**config.mk**
```make
export PLATFORM = ihp-sg13g2
export DESIGN_NAME = min_max_peak
export DESIGN_NICKNAME = d
export VERILOG_FILES = /design/src/rtl/min_max_pkg.sv /design/src/rtl/min_max_blink.sv /design/src/rtl/min_max_peak.sv
export SDC_FILE = /design/constraint.sdc
export NUM_CORES = 1
export LEC_CHECK = 0
export ABC_AREA = 1
export BUFFER_PORTS_ARGS = -buffer_cell sg13g2_buf_2
export CAP_MARGIN = 20
export CORE_MARGIN = 22
export CORE_UTILIZATION = 55
export CTS_BUF_LIST = sg13g2_buf_4 sg13g2_buf_8
export DETAILED_ROUTE_END_ITERATION = 7
export PLACE_DENSITY = 0.76
export SYNTH_ARGS = -nofsm -noshare
export SYNTH_HDL_FRONTEND = slang
export SYNTH_SLANG_ARGS = --single-unit
```
**constraint.sdc**
```tcl
create_clock -name clk_i -period 2.6 [get_ports clk_i]
set_clock_uncertainty 0.1 [all_clocks]
set_input_delay 0.26 -clock clk_i [delete_from_list [all_inputs] [get_ports clk_i]]
set_output_delay 0.26 -clock clk_i [all_outputs]
set_load 0.05 [all_outputs]
```
**src/rtl/min_max_pkg.sv**
```systemverilog
// Shared encodings for the min/max/peak LED bar: command modes and peak FSM states.
package min_max_pkg;
  localparam int COM_W = 3;

  typedef enum logic [COM_W-1:0] {
    COM_NORMAL = 3'b000,
    COM_LINEAR = 3'b001,
    COM_OFF    = 3'b010,
    COM_ON     = 3'b011,
    COM_PEAK   = 3'b100
  } com_e;

  typedef enum logic {
    ST_HOLD  = 1'b0,
    ST_DECAY = 1'b1
  } peak_st_e;
endpackage

```
**src/rtl/min_max_blink.sv**
```systemverilog
// Free-running blink generator: osc toggles each time the half-period counter wraps.
module min_max_blink #(
  parameter int BLINK_HALF = 4
) (
  input  logic clk_i,
  input  logic rst_ni,
  output logic osc,
  output logic wrap
);
  localparam int CW = (BLINK_HALF > 1) ? $clog2(BLINK_HALF) : 1;

  logic [CW-1:0] cnt;

  assign wrap = (cnt == CW'(BLINK_HALF - 1));

  always_ff @(posedge clk_i or negedge rst_ni) begin
    if (!rst_ni) begin
      cnt <= '0;
      osc <= 1'b0;
    end else if (wrap) begin
      cnt <= '0;
      osc <= ~osc;
    end else begin
      cnt <= cnt + CW'(1);
    end
  end
endmodule

```
**src/rtl/min_max_peak.sv**
```systemverilog
// LED bar display of a value between min and max, with blink fill and peak-hold/decay marker.
module min_max_peak
  import min_max_pkg::*;
#(
  parameter int VALSIZE     = 4,
  parameter int BLINK_HALF  = 4,
  parameter int HOLD_CYCLES = 8
) (
  input  logic                  clk_i,
  input  logic                  rst_ni,
  input  logic [2:0]            com_i,
  input  logic                  valid_i,
  input  logic [VALSIZE-1:0]    min_i,
  input  logic [VALSIZE-1:0]    max_i,
  input  logic [VALSIZE-1:0]    val_i,
  output logic [2**VALSIZE-1:0] leds_o,
  output logic                  err_o
);
  localparam int W  = 2**VALSIZE;
  localparam int HW = (HOLD_CYCLES > 1) ? $clog2(HOLD_CYCLES) : 1;

  logic [2:0]         com_q;
  logic [VALSIZE-1:0] min_q, max_q, val_q;
  logic [VALSIZE-1:0] peak, peak_next, flr;
  logic [HW-1:0]      hold_cnt, hold_next;
  peak_st_e           st, st_next;
  logic               osc, wrap, osc_next;
  logic               err_now, in_range;
  logic [W-1:0]       bar, lin, pk, leds_d;

  min_max_blink #(.BLINK_HALF(BLINK_HALF)) u_blink (
    .clk_i  (clk_i),
    .rst_ni (rst_ni),
    .osc    (osc),
    .wrap   (wrap)
  );

  // The pattern is registered on the same edge osc advances, so use its next value.
  assign osc_next = osc ^ wrap;
  assign err_now  = (min_q > max_q);
  assign in_range = (min_q <= val_q) && (val_q <= max_q);
  assign flr      = (val_q > min_q) ? val_q : min_q;

  always_comb begin
    peak_next = peak;
    st_next   = st;
    hold_next = hold_cnt;
    if (com_q != COM_PEAK) begin
      peak_next = val_q;
      st_next   = ST_HOLD;
      hold_next = '0;
    end else if (!err_now) begin
      if (in_range && (val_q > peak)) begin
        peak_next = val_q;
        st_next   = ST_HOLD;
        hold_next = '0;
      end else begin
        case (st)
          ST_HOLD:
            if (hold_cnt == HW'(HOLD_CYCLES - 1)) begin
              st_next   = ST_DECAY;
              hold_next = '0;
            end else begin
              hold_next = hold_cnt + HW'(1);
            end
          ST_DECAY:
            // flr >= min, so stopping here keeps the decrement from going below min or wrapping.
            if (peak <= flr) begin
              st_next   = ST_HOLD;
              hold_next = '0;
            end else begin
              peak_next = peak - VALSIZE'(1);
            end
          default: st_next = ST_HOLD;
        endcase
      end
    end
  end

  always_comb begin
    bar = '0;
    lin = '0;
    pk  = '0;
    for (int i = 0; i < W; i++) begin
      lin[i] = (i <= int'(val_q));
      if (in_range) begin
        if (i >= int'(min_q) && i <= int'(val_q)) bar[i] = 1'b1;
        else if (i > int'(val_q) && i <= int'(max_q)) bar[i] = osc_next;
      end
    end
    pk[peak_next] = 1'b1;
    case (com_q)
      COM_NORMAL: leds_d = err_now ? '0 : bar;
      COM_LINEAR: leds_d = lin;
      COM_ON:     leds_d = '1;
      COM_PEAK:   leds_d = err_now ? '0 : (bar | pk);
      default:    leds_d = '0;
    endcase
  end

  always_ff @(posedge clk_i or negedge rst_ni) begin
    if (!rst_ni) begin
      com_q    <= 3'b000;
      min_q    <= '0;
      max_q    <= '0;
      val_q    <= '0;
      peak     <= '0;
      st       <= ST_HOLD;
      hold_cnt <= '0;
      leds_o   <= '0;
      err_o    <= 1'b0;
    end else begin
      if (valid_i) begin
        com_q <= com_i;
        min_q <= min_i;
        max_q <= max_i;
        val_q <= val_i;
      end
      peak     <= peak_next;
      st       <= st_next;
      hold_cnt <= hold_next;
      leds_o   <= leds_d;
      err_o    <= err_now;
    end
  end
endmodule
```
**ihp-sg13g2_excerpts/config.mk**
```make
# Some lines of ihp-sg13g2/config.mk
# The design's config.mk overrides what is set with ?=.
export DONT_USE_CELLS += \
sg13g2_lgcp_1 \
sg13g2_sighold \
sg13g2_slgcp_1 \
sg13g2_dfrbp_2
export MIN_ROUTING_LAYER    ?= Metal2
export MAX_ROUTING_LAYER    ?= Metal5
```
**ihp-sg13g2_excerpts/tech.lef**
```lef
# Some lines of ihp-sg13g2/lef/sg13g2_tech.lef
LAYER Metal2
  TYPE ROUTING ;
  DIRECTION VERTICAL ;
  PITCH 0.48 ;
  WIDTH 0.20 ;
END Metal2
LAYER Metal3
  TYPE ROUTING ;
  DIRECTION HORIZONTAL ;
  PITCH 0.42 ;
  WIDTH 0.20 ;
END Metal3
LAYER Metal4
  TYPE ROUTING ;
  DIRECTION VERTICAL ;
  PITCH 0.48 ;
  WIDTH 0.20 ;
END Metal4
LAYER Metal5
  TYPE ROUTING ;
  DIRECTION HORIZONTAL ;
  PITCH 0.42 ;
  WIDTH 0.20 ;
END Metal5
# Some lines of ihp-sg13g2/lef/sg13g2_stdcell.lef
SITE CoreSite
  CLASS CORE ;
  SIZE 0.48 BY 3.78 ;
END CoreSite
```
**ihp-sg13g2_excerpts/setRC.tcl**
```tcl
# Some lines of ihp-sg13g2/setRC.tcl
# kohm/um and pF/um, for estimates until the routed wires are extracted.
set_layer_rc -layer Metal2 -resistance 2.53519E-03 -capacitance 1.69121E-04
set_layer_rc -layer Metal3 -resistance 1.54329E-03 -capacitance 1.82832E-04
set_layer_rc -layer Metal4 -resistance 6.31424E-04 -capacitance 1.66454E-04
set_layer_rc -layer Metal5 -resistance 6.84051E-04 -capacitance 8.57431E-05
set_wire_rc -signal -resistance 2.07259E-03 -capacitance 1.73072E-04
set_wire_rc -clock -resistance 2.48603E-03 -capacitance 1.44812E-04
```
**ihp-sg13g2_excerpts/cells.lib**
```liberty
/* Parts of the Liberty data used for synthesis and timing (excerpt, values as in the source). It
   holds, for a selection of cell families, the type with the most instances after synthesis. It
   also covers part of the worst setup path after layout. Delay tables are given for some arcs of
   that path, cut to the rows and columns near its slews and loads. The other tables are samples,
   cut to their first index points. Everything else is left out. */
/* ihp-sg13g2/lib/sg13g2_stdcell_typ_1p20V_25C.lib */
library (sg13g2_stdcell_typ_1p20V_25C) {
  delay_model : table_lookup;
  capacitive_load_unit (1,pf);
  leakage_power_unit : "1pW";
  time_unit : "1ns";
  voltage_unit : "1V";
  nom_temperature : 25;
  nom_voltage : 1.2;
  operating_conditions (sg13g2_stdcell_typ_1p20V_25C) {
    process : 1;
    temperature : 25;
    voltage : 1.2;
  }
  lu_table_template (TIMING_DELAY_7x7ds1) {
    variable_1 : input_net_transition;
    variable_2 : total_output_net_capacitance;
  }
  power_lut_template (passive_POWER_7x1ds1) {
    variable_1 : input_transition_time;
  }
  cell (sg13g2_a21oi_1) {
    area : 9.072;
    cell_leakage_power : 114.477;
    pin (Y) {
      direction : "output";
      function : "!((A1*A2)+B1)";
      max_capacitance : 0.3;
    }
    pin (A1) {
      direction : "input";
      capacitance : 0.00301392;
    }
    pin (A2) {
      direction : "input";
      capacitance : 0.00304949;
    }
    pin (B1) {
      direction : "input";
      capacitance : 0.00287829;
    }
  }
  cell (sg13g2_dfrbpq_1) {
    area : 48.9888;
    cell_leakage_power : 510.516;
    pin (Q) {
      direction : "output";
      function : "IQ";
      max_capacitance : 0.3;
      timing () {
        related_pin : "CLK";
        timing_sense : non_unate;
        timing_type : rising_edge;
        cell_rise (TIMING_DELAY_7x7ds1) {
          index_1 ("0.0186, 0.0966");
          index_2 ("0.001, 0.0234");
          values ( \
            "0.156312, 0.221556", \
            "0.193883, 0.259702" \
          );
        }
      }
    }
    pin (CLK) {
      direction : "input";
      capacitance : 0.00276968;
      internal_power () {
        rise_power (passive_POWER_7x1ds1) {
          index_1 ("0.0186, 0.0966, 0.174");
          values ( \
            "0.0110468, 0.0106605, 0.0106869" \
          );
        }
      }
    }
    pin (D) {
      direction : "input";
      capacitance : 0.00141962;
    }
    pin (RESET_B) {
      direction : "input";
      capacitance : 0.00508666;
    }
    ff (IQ,IQN) {
      clear : "RESET_B'";
      clocked_on : "CLK";
      next_state : "D";
    }
  }
  cell (sg13g2_inv_1) {
    area : 5.4432;
    cell_leakage_power : 63.0032;
    pin (Y) {
      direction : "output";
      function : "!(A)";
      max_capacitance : 0.3;
      timing () {
        related_pin : "A";
        timing_sense : negative_unate;
        timing_type : combinational;
        cell_fall (TIMING_DELAY_7x7ds1) {
          index_1 ("0.0186, 0.0966, 0.174");
          index_2 ("0.001, 0.0234");
          values ( \
            "0.0198838, 0.0721482", \
            "0.0396842, 0.11785", \
            "0.0504068, 0.151895" \
          );
        }
      }
    }
    pin (A) {
      direction : "input";
      capacitance : 0.00286745;
    }
  }
  cell (sg13g2_nand2_1) {
    area : 7.2576;
    cell_leakage_power : 81.2456;
    pin (Y) {
      direction : "output";
      function : "!(A*B)";
      max_capacitance : 0.3;
    }
    pin (A) {
      direction : "input";
      capacitance : 0.00288593;
    }
    pin (B) {
      direction : "input";
      capacitance : 0.00297812;
    }
  }
  cell (sg13g2_nand3_1) {
    area : 9.072;
    pin (Y) {
      direction : "output";
      function : "!(A*B*C)";
      max_capacitance : 0.3;
      timing () {
        related_pin : "A";
        timing_sense : negative_unate;
        timing_type : combinational;
        cell_fall (TIMING_DELAY_7x7ds1) {
          index_1 ("0.0186, 0.0966, 0.174");
          index_2 ("0.001, 0.0234, 0.039");
          values ( \
            "0.0439296, 0.180243, 0.273306", \
            "0.0694206, 0.217081, 0.310674", \
            "0.0856332, 0.252329, 0.347774" \
          );
        }
      }
    }
    pin (A) {
      direction : "input";
      capacitance : 0.00287977;
    }
    pin (B) {
      direction : "input";
      capacitance : 0.00300949;
    }
    pin (C) {
      direction : "input";
      capacitance : 0.00297917;
    }
  }
  cell (sg13g2_nor2_1) {
    area : 7.2576;
    cell_leakage_power : 82.9235;
    pin (Y) {
      direction : "output";
      function : "!(A+B)";
      max_capacitance : 0.3;
      timing () {
        related_pin : "B";
        timing_sense : negative_unate;
        timing_type : combinational;
        cell_rise (TIMING_DELAY_7x7ds1) {
          index_1 ("0.0186, 0.0966");
          index_2 ("0.001, 0.0234");
          values ( \
            "0.0354437, 0.167884", \
            "0.0583183, 0.203188" \
          );
        }
      }
    }
    pin (A) {
      direction : "input";
      capacitance : 0.00304068;
    }
    pin (B) {
      direction : "input";
      capacitance : 0.00291906;
    }
  }
}
```
-- Use of the excerpt's cells after synthesis
- instances and area (cell type ; number ; area of all instances (µm²)):
    nand2_1 ; 105 ; 762.0
    inv_1 ; 48 ; 261.3
    dfrbpq_1 ; 43 ; 2106.5
    nor2_1 ; 42 ; 304.8
    a21oi_1 ; 36 ; 326.6
    nand3_1 ; 31 ; 281.2
    types not in the excerpt (21) ; 132 ; 1378.3
    total ; 437 ; 5420.8

-- Slew, load and delay along the final worst setup path
Extracted parasitics: loads include the wires, and delays are computed at the effective capacitance, not at the whole load.
- kind: flip-flop to flip-flop
- launch clock arrival: 0.2346 ns
- arc by arc (cell type ; arc ; transitions ; wire delay to the input (ns) ; slew at the input (ns) ; load (pF) ; cell delay (ns) ; output arrival (ns)):
    dfrbpq_1 ; CLK->Q ; rise->rise ; 0.0000 ; 0.0525 ; 0.0146 ; 0.2122 ; 0.4468
    buf_1 ; A->X ; rise->rise ; 0.0001 ; 0.0675 ; 0.0384 ; 0.1781 ; 0.6251
    inv_2 ; A->Y ; rise->fall ; 0.0002 ; 0.1615 ; 0.0286 ; 0.1041 ; 0.7294
    nor2_1 ; B->Y ; fall->rise ; 0.0002 ; 0.0800 ; 0.0070 ; 0.0915 ; 0.8211
    inv_1 ; A->Y ; rise->fall ; 0.0000 ; 0.0826 ; 0.0044 ; 0.0474 ; 0.8686
    o21ai_1 ; B1->Y ; fall->rise ; 0.0000 ; 0.0312 ; 0.0033 ; 0.0382 ; 0.9068
    nand2_1 ; A->Y ; rise->fall ; 0.0000 ; 0.0733 ; 0.0060 ; 0.0700 ; 0.9768
    nand2_2 ; A->Y ; fall->rise ; 0.0000 ; 0.0534 ; 0.0125 ; 0.0480 ; 1.0248
    nand3_1 ; A->Y ; rise->fall ; 0.0001 ; 0.0400 ; 0.0041 ; 0.0705 ; 1.0954
    nand3_1 ; B->Y ; fall->rise ; 0.0000 ; 0.0611 ; 0.0116 ; 0.0787 ; 1.1741
    nand3_1 ; A->Y ; rise->fall ; 0.0001 ; 0.0726 ; 0.0146 ; 0.1488 ; 1.3230
    nor2_2 ; B->Y ; fall->rise ; 0.0001 ; 0.1435 ; 0.0068 ; 0.0820 ; 1.4052
    nand2_2 ; A->Y ; rise->fall ; 0.0001 ; 0.0654 ; 0.0102 ; 0.0629 ; 1.4682
    nand2_2 ; A->Y ; fall->rise ; 0.0000 ; 0.0484 ; 0.0082 ; 0.0394 ; 1.5076
    nand2_2 ; A->Y ; rise->fall ; 0.0001 ; 0.0439 ; 0.0107 ; 0.0573 ; 1.5650
    nand2_2 ; A->Y ; fall->rise ; 0.0001 ; 0.0464 ; 0.0062 ; 0.0355 ; 1.6006
    nand2_2 ; A->Y ; rise->fall ; 0.0000 ; 0.0365 ; 0.0185 ; 0.0727 ; 1.6734
    buf_1 ; A->X ; fall->fall ; 0.0003 ; 0.0765 ; 0.0249 ; 0.1365 ; 1.8102
    nor2_2 ; B->Y ; fall->rise ; 0.0002 ; 0.0834 ; 0.0154 ; 0.0991 ; 1.9094
    nand2_1 ; A->Y ; rise->fall ; 0.0002 ; 0.0871 ; 0.0038 ; 0.0640 ; 1.9736
    nand2_1 ; A->Y ; fall->rise ; 0.0000 ; 0.0454 ; 0.0052 ; 0.0432 ; 2.0169
    nand2_1 ; A->Y ; rise->fall ; 0.0000 ; 0.0516 ; 0.0042 ; 0.0546 ; 2.0715
    nand2_1 ; A->Y ; fall->rise ; 0.0000 ; 0.0510 ; 0.0034 ; 0.0394 ; 2.1108
- arrival: 2.1109 ns
- required time: 2.6110 ns
- slack: 0.5001 ns

==> run_results.csv <==
group,metric,value,unit
status,status,"finished clean",
detailed_routing,ant_nets,0,
logic_synthesis,synth_fp_nets,455,
global_route,grt_max_degree,9,
timing,slew_headroom,87.53,%
global_route,grt_pass1_vias,2971,
timing,tightest_slew,312.8,ps
logic_synthesis,synth_cell_type_count,27,
power,p_leak,260.6,nW
logic_synthesis,synth_area_leaders,"dfrbpq_1 39%, nand2_1 14%, a21oi_1 6.0%, o21ai_1 5.9%, nor2_1 5.6%",
place,dp_hpwl,8.767,mm
detailed_routing,vias_per_cell,6.133,
logic_synthesis,avgSynthCellArea,12.41,um2
clocking,htree_levels,3,
clocking,cts_tree,"done",
clocking,clk_latency,230,ps
flow_run,cap_violations,0,
timing,setup_slack,500.1,ps
detailed_routing,route.detailed.drc,0,
layout,area_delta_synth_final,8.936,%
clocking,clk_path_buf_depth,2,
floorplanning,initial_core_util,55.79,%
layout,diodes,0,
floorplanning,tapCellCount,0,
floorplanning,ios,35,
logic_synthesis,synth_warnings,1,
detailed_routing,drt_iter0_drc,176,
timing,drv_slew,0,
detailed_routing,routed_wl,10.86,mm
logic_synthesis,synthMuxAreaShare,0,%
logic_synthesis,yosys_most_used_dff,"dfrbpq_1",
logic_synthesis,synth-simple-area-share,33.77,%
timing,fmax,0.4762,GHz
global_route,grt_overflow_total,0,
critical_path,crit_required,2610,ps
power,p_per_area,284.4,mW/mm2
clocking,clockRootBuffer,"buf_4",
floorplanning,die_height,143.3,um
layout,final_nets,512,
clocking,cts_setup_buffers,0,
floorplanning,std_cell_rows,26,
global_route,antenna_found_initial,0,
layout,fillCellCount,556,
timing,drv_fanout,0,
logic_synthesis,synth_comb_area_leader,"simple AND/OR/NAND/NOR gates",
clocking,clkSinkCount,43,
detailed_routing,drt_pass1_iterations,4,
logic_synthesis,yosys.area_share.xor_xnor,1.071,%
critical_path,cpMostUsedCell,"nand2_2",
timing,rsz0062_at_grt,"false",
timing,fin_crit_sh,80.76,%
logic_synthesis,yosys.area.top_type,"dfrbpq_1",
logic_synthesis,synth_common_cells,"105 x nand2_1, 48 x inv_1, 43 x dfrbpq_1",
floorplanning,dieWidth,143.3,um
critical_path,cp-end-kind,"flop",
clocking,holdBufCountCts,0,
floorplanning,dieArea,0.02053,mm2
critical_path,path_cells,"buf_1 > inv_2 > nor2_1 > inv_1 > o21ai_1 > nand2_1 > nand2_2 > nand3_1 > nand3_1 > nand3_1 > nor2_2 > nand2_2 > nand2_2 > nand2_2 > nand2_2 > nand2_2 > buf_1 > nor2_2 > nand2_1 > nand2_1 > nand2_1 > nand2_1",
detailed_routing,wl_per_cell,21.85,um
logic_synthesis,synth-compound-area-share,17.46,%
power,ir_worst_vdd,4.378,mV
critical_path,cpPeakStageDelay,210,ps
timing,hold_viol_final,0,
critical_path,startpoint_type,"flop",
logic_synthesis,synth_top_area_share,38.86,%
timing,tns,0,ps
logic_synthesis,yosysSeqAreaShare,38.86,%
place,pre_cts_slack,540.0,ps
logic_synthesis,syn_inst,437,
critical_path,cp_max_fo,8,
place,gp_congestion,0.5075,
clocking,clk_pin_slew_worst_paths,50,ps
place,io_buffers,34,
clocking,cts_buffers,9,
logic_synthesis,synth-seq-cells,43,
logic_synthesis,yosysMostFrequentCell,"nand2_1",
global_route,grt_pass1_wl,17.40,mm
global_route,grtUsageTotal,7.540,%
critical_path,critPathArrivalTime,2110,ps
critical_path,crit_type,"flop to flop",
logic_synthesis,netlist_area,0.005421,mm2
min_path,hp-class,"input port to flop",
timing,setup_viol_count_final,0,
layout,layout-drive-gt1-share,13.48,%
timing,min_period,2100,ps
critical_path,slowest_stage,"dfrbpq_1",
clocking,cts-resized-gates,0,
detailed_routing,via_count,3048,
floorplanning,core,0.009718,mm2
-- metrics by stage --
step | util [%] | instances | power (mW) | area [um2] | hold slack [ps]
2_1_floorplan | - | 437 | 1.296 | 5421 | 146.0
3_3_place_gp | 59.15 | 483 | 1.395 | 5748 | 156.2
3_5_place_dp | 59.15 | 483 | 1.401 | 5748 | 169.9
4_1_cts | 60.77 | 497 | 1.685 | 5906 | 76.43
5_1_grt | 60.77 | 497 | 1.755 | 5906 | 70.56
6_report | 60.77 | 497 | 1.679 | 5906 | 83.39
-- routing by layer --
metal	GRT usage, %	vias up	wire length, um
Metal5	0	-	11
Metal4	0.04683	2	574
Metal3	12.73	106	5134
Metal2	18.01	1354	5139
Metal1	-	1586	-
-- kinds of logic after synthesis --
logic type | Yosys count
buffers and inverters | 68
DFF | 43
AOI/OAI and AO/OA | 96
and+or+nand+nor | 226
xor gates and xnor gates | 4
-- worst max-delay path: cells and delay by family, from the launching register on --
family | cells | cell delay (ps)
buffers and inverters | 4 | 470
AND/OR/NAND/NOR | 17 | 1150
AO/OA/AOI/OAI | 1 | 40
flip-flops | 1 | 210
-- layout make-up --
class	count	area, um2	area share (%)
flip-flops and latches	43	2107	35.67
repair buffers	60	497.1	8.418
clock buffers	9	130.6	2.212
inverters	54	308.4	5.223
multi-input cells	326	2836	48.02
clock inverters	5	27.22	0.4608
-- path summary, 6_finish.rpt --
check                          startpoint              to  slack, ps  cells past startpoint
setup / recovery                 val_q[1]       leds_o[0]        500                     22
hold / removal                   max_i[3]        max_q[3]         80                      3
setup reg to reg                 val_q[1]       leds_o[0]        500                     22
hold reg to reg            u_blink.cnt[0]  u_blink.cnt[0]        190                      1
max in group asynchronous          rst_ni        min_q[2]       1710                      3
min in group asynchronous          rst_ni       leds_o[2]        170                      1
-- power by group --
| group | switching [mW] | internal [mW] |
|---|---|---|
| Combinational | 0.273 | 0.119 |
| Sequential | 0.0325 | 0.969 |
| Clock | 0.152 | 0.133 |
| Total | 0.458 | 1.22 |
-- cell usage in the layout (no fill, tap or decap), drive strengths merged --
| cell type | instances |
|---|---|
| dfrbpq | 43 |
| buf | 69 |
| xnor2 | 1 |
| nand2 | 115 |
| o21ai | 35 |
| a221oi | 7 |
| nor3 | 9 |
| nand3 | 31 |
| nor2b | 1 |
| a21oi | 37 |
| nand2b | 13 |
| a22oi | 16 |
| and2 | 1 |
| nand3b | 2 |
| nor2 | 49 |
| xor2 | 3 |
| nand4 | 5 |
| inv | 59 |
| a21o | 1 |
-- sequential cells by signal (all words and copies together), names as in the netlist, 2 cells and up --
signal / count
leds_o: 16
max_q: 4
min_q: 4
peak: 4
val_q: 4
com_q: 3
hold_cnt: 3
u_blink.cnt: 2
Power figures use the tool's default switching activity.
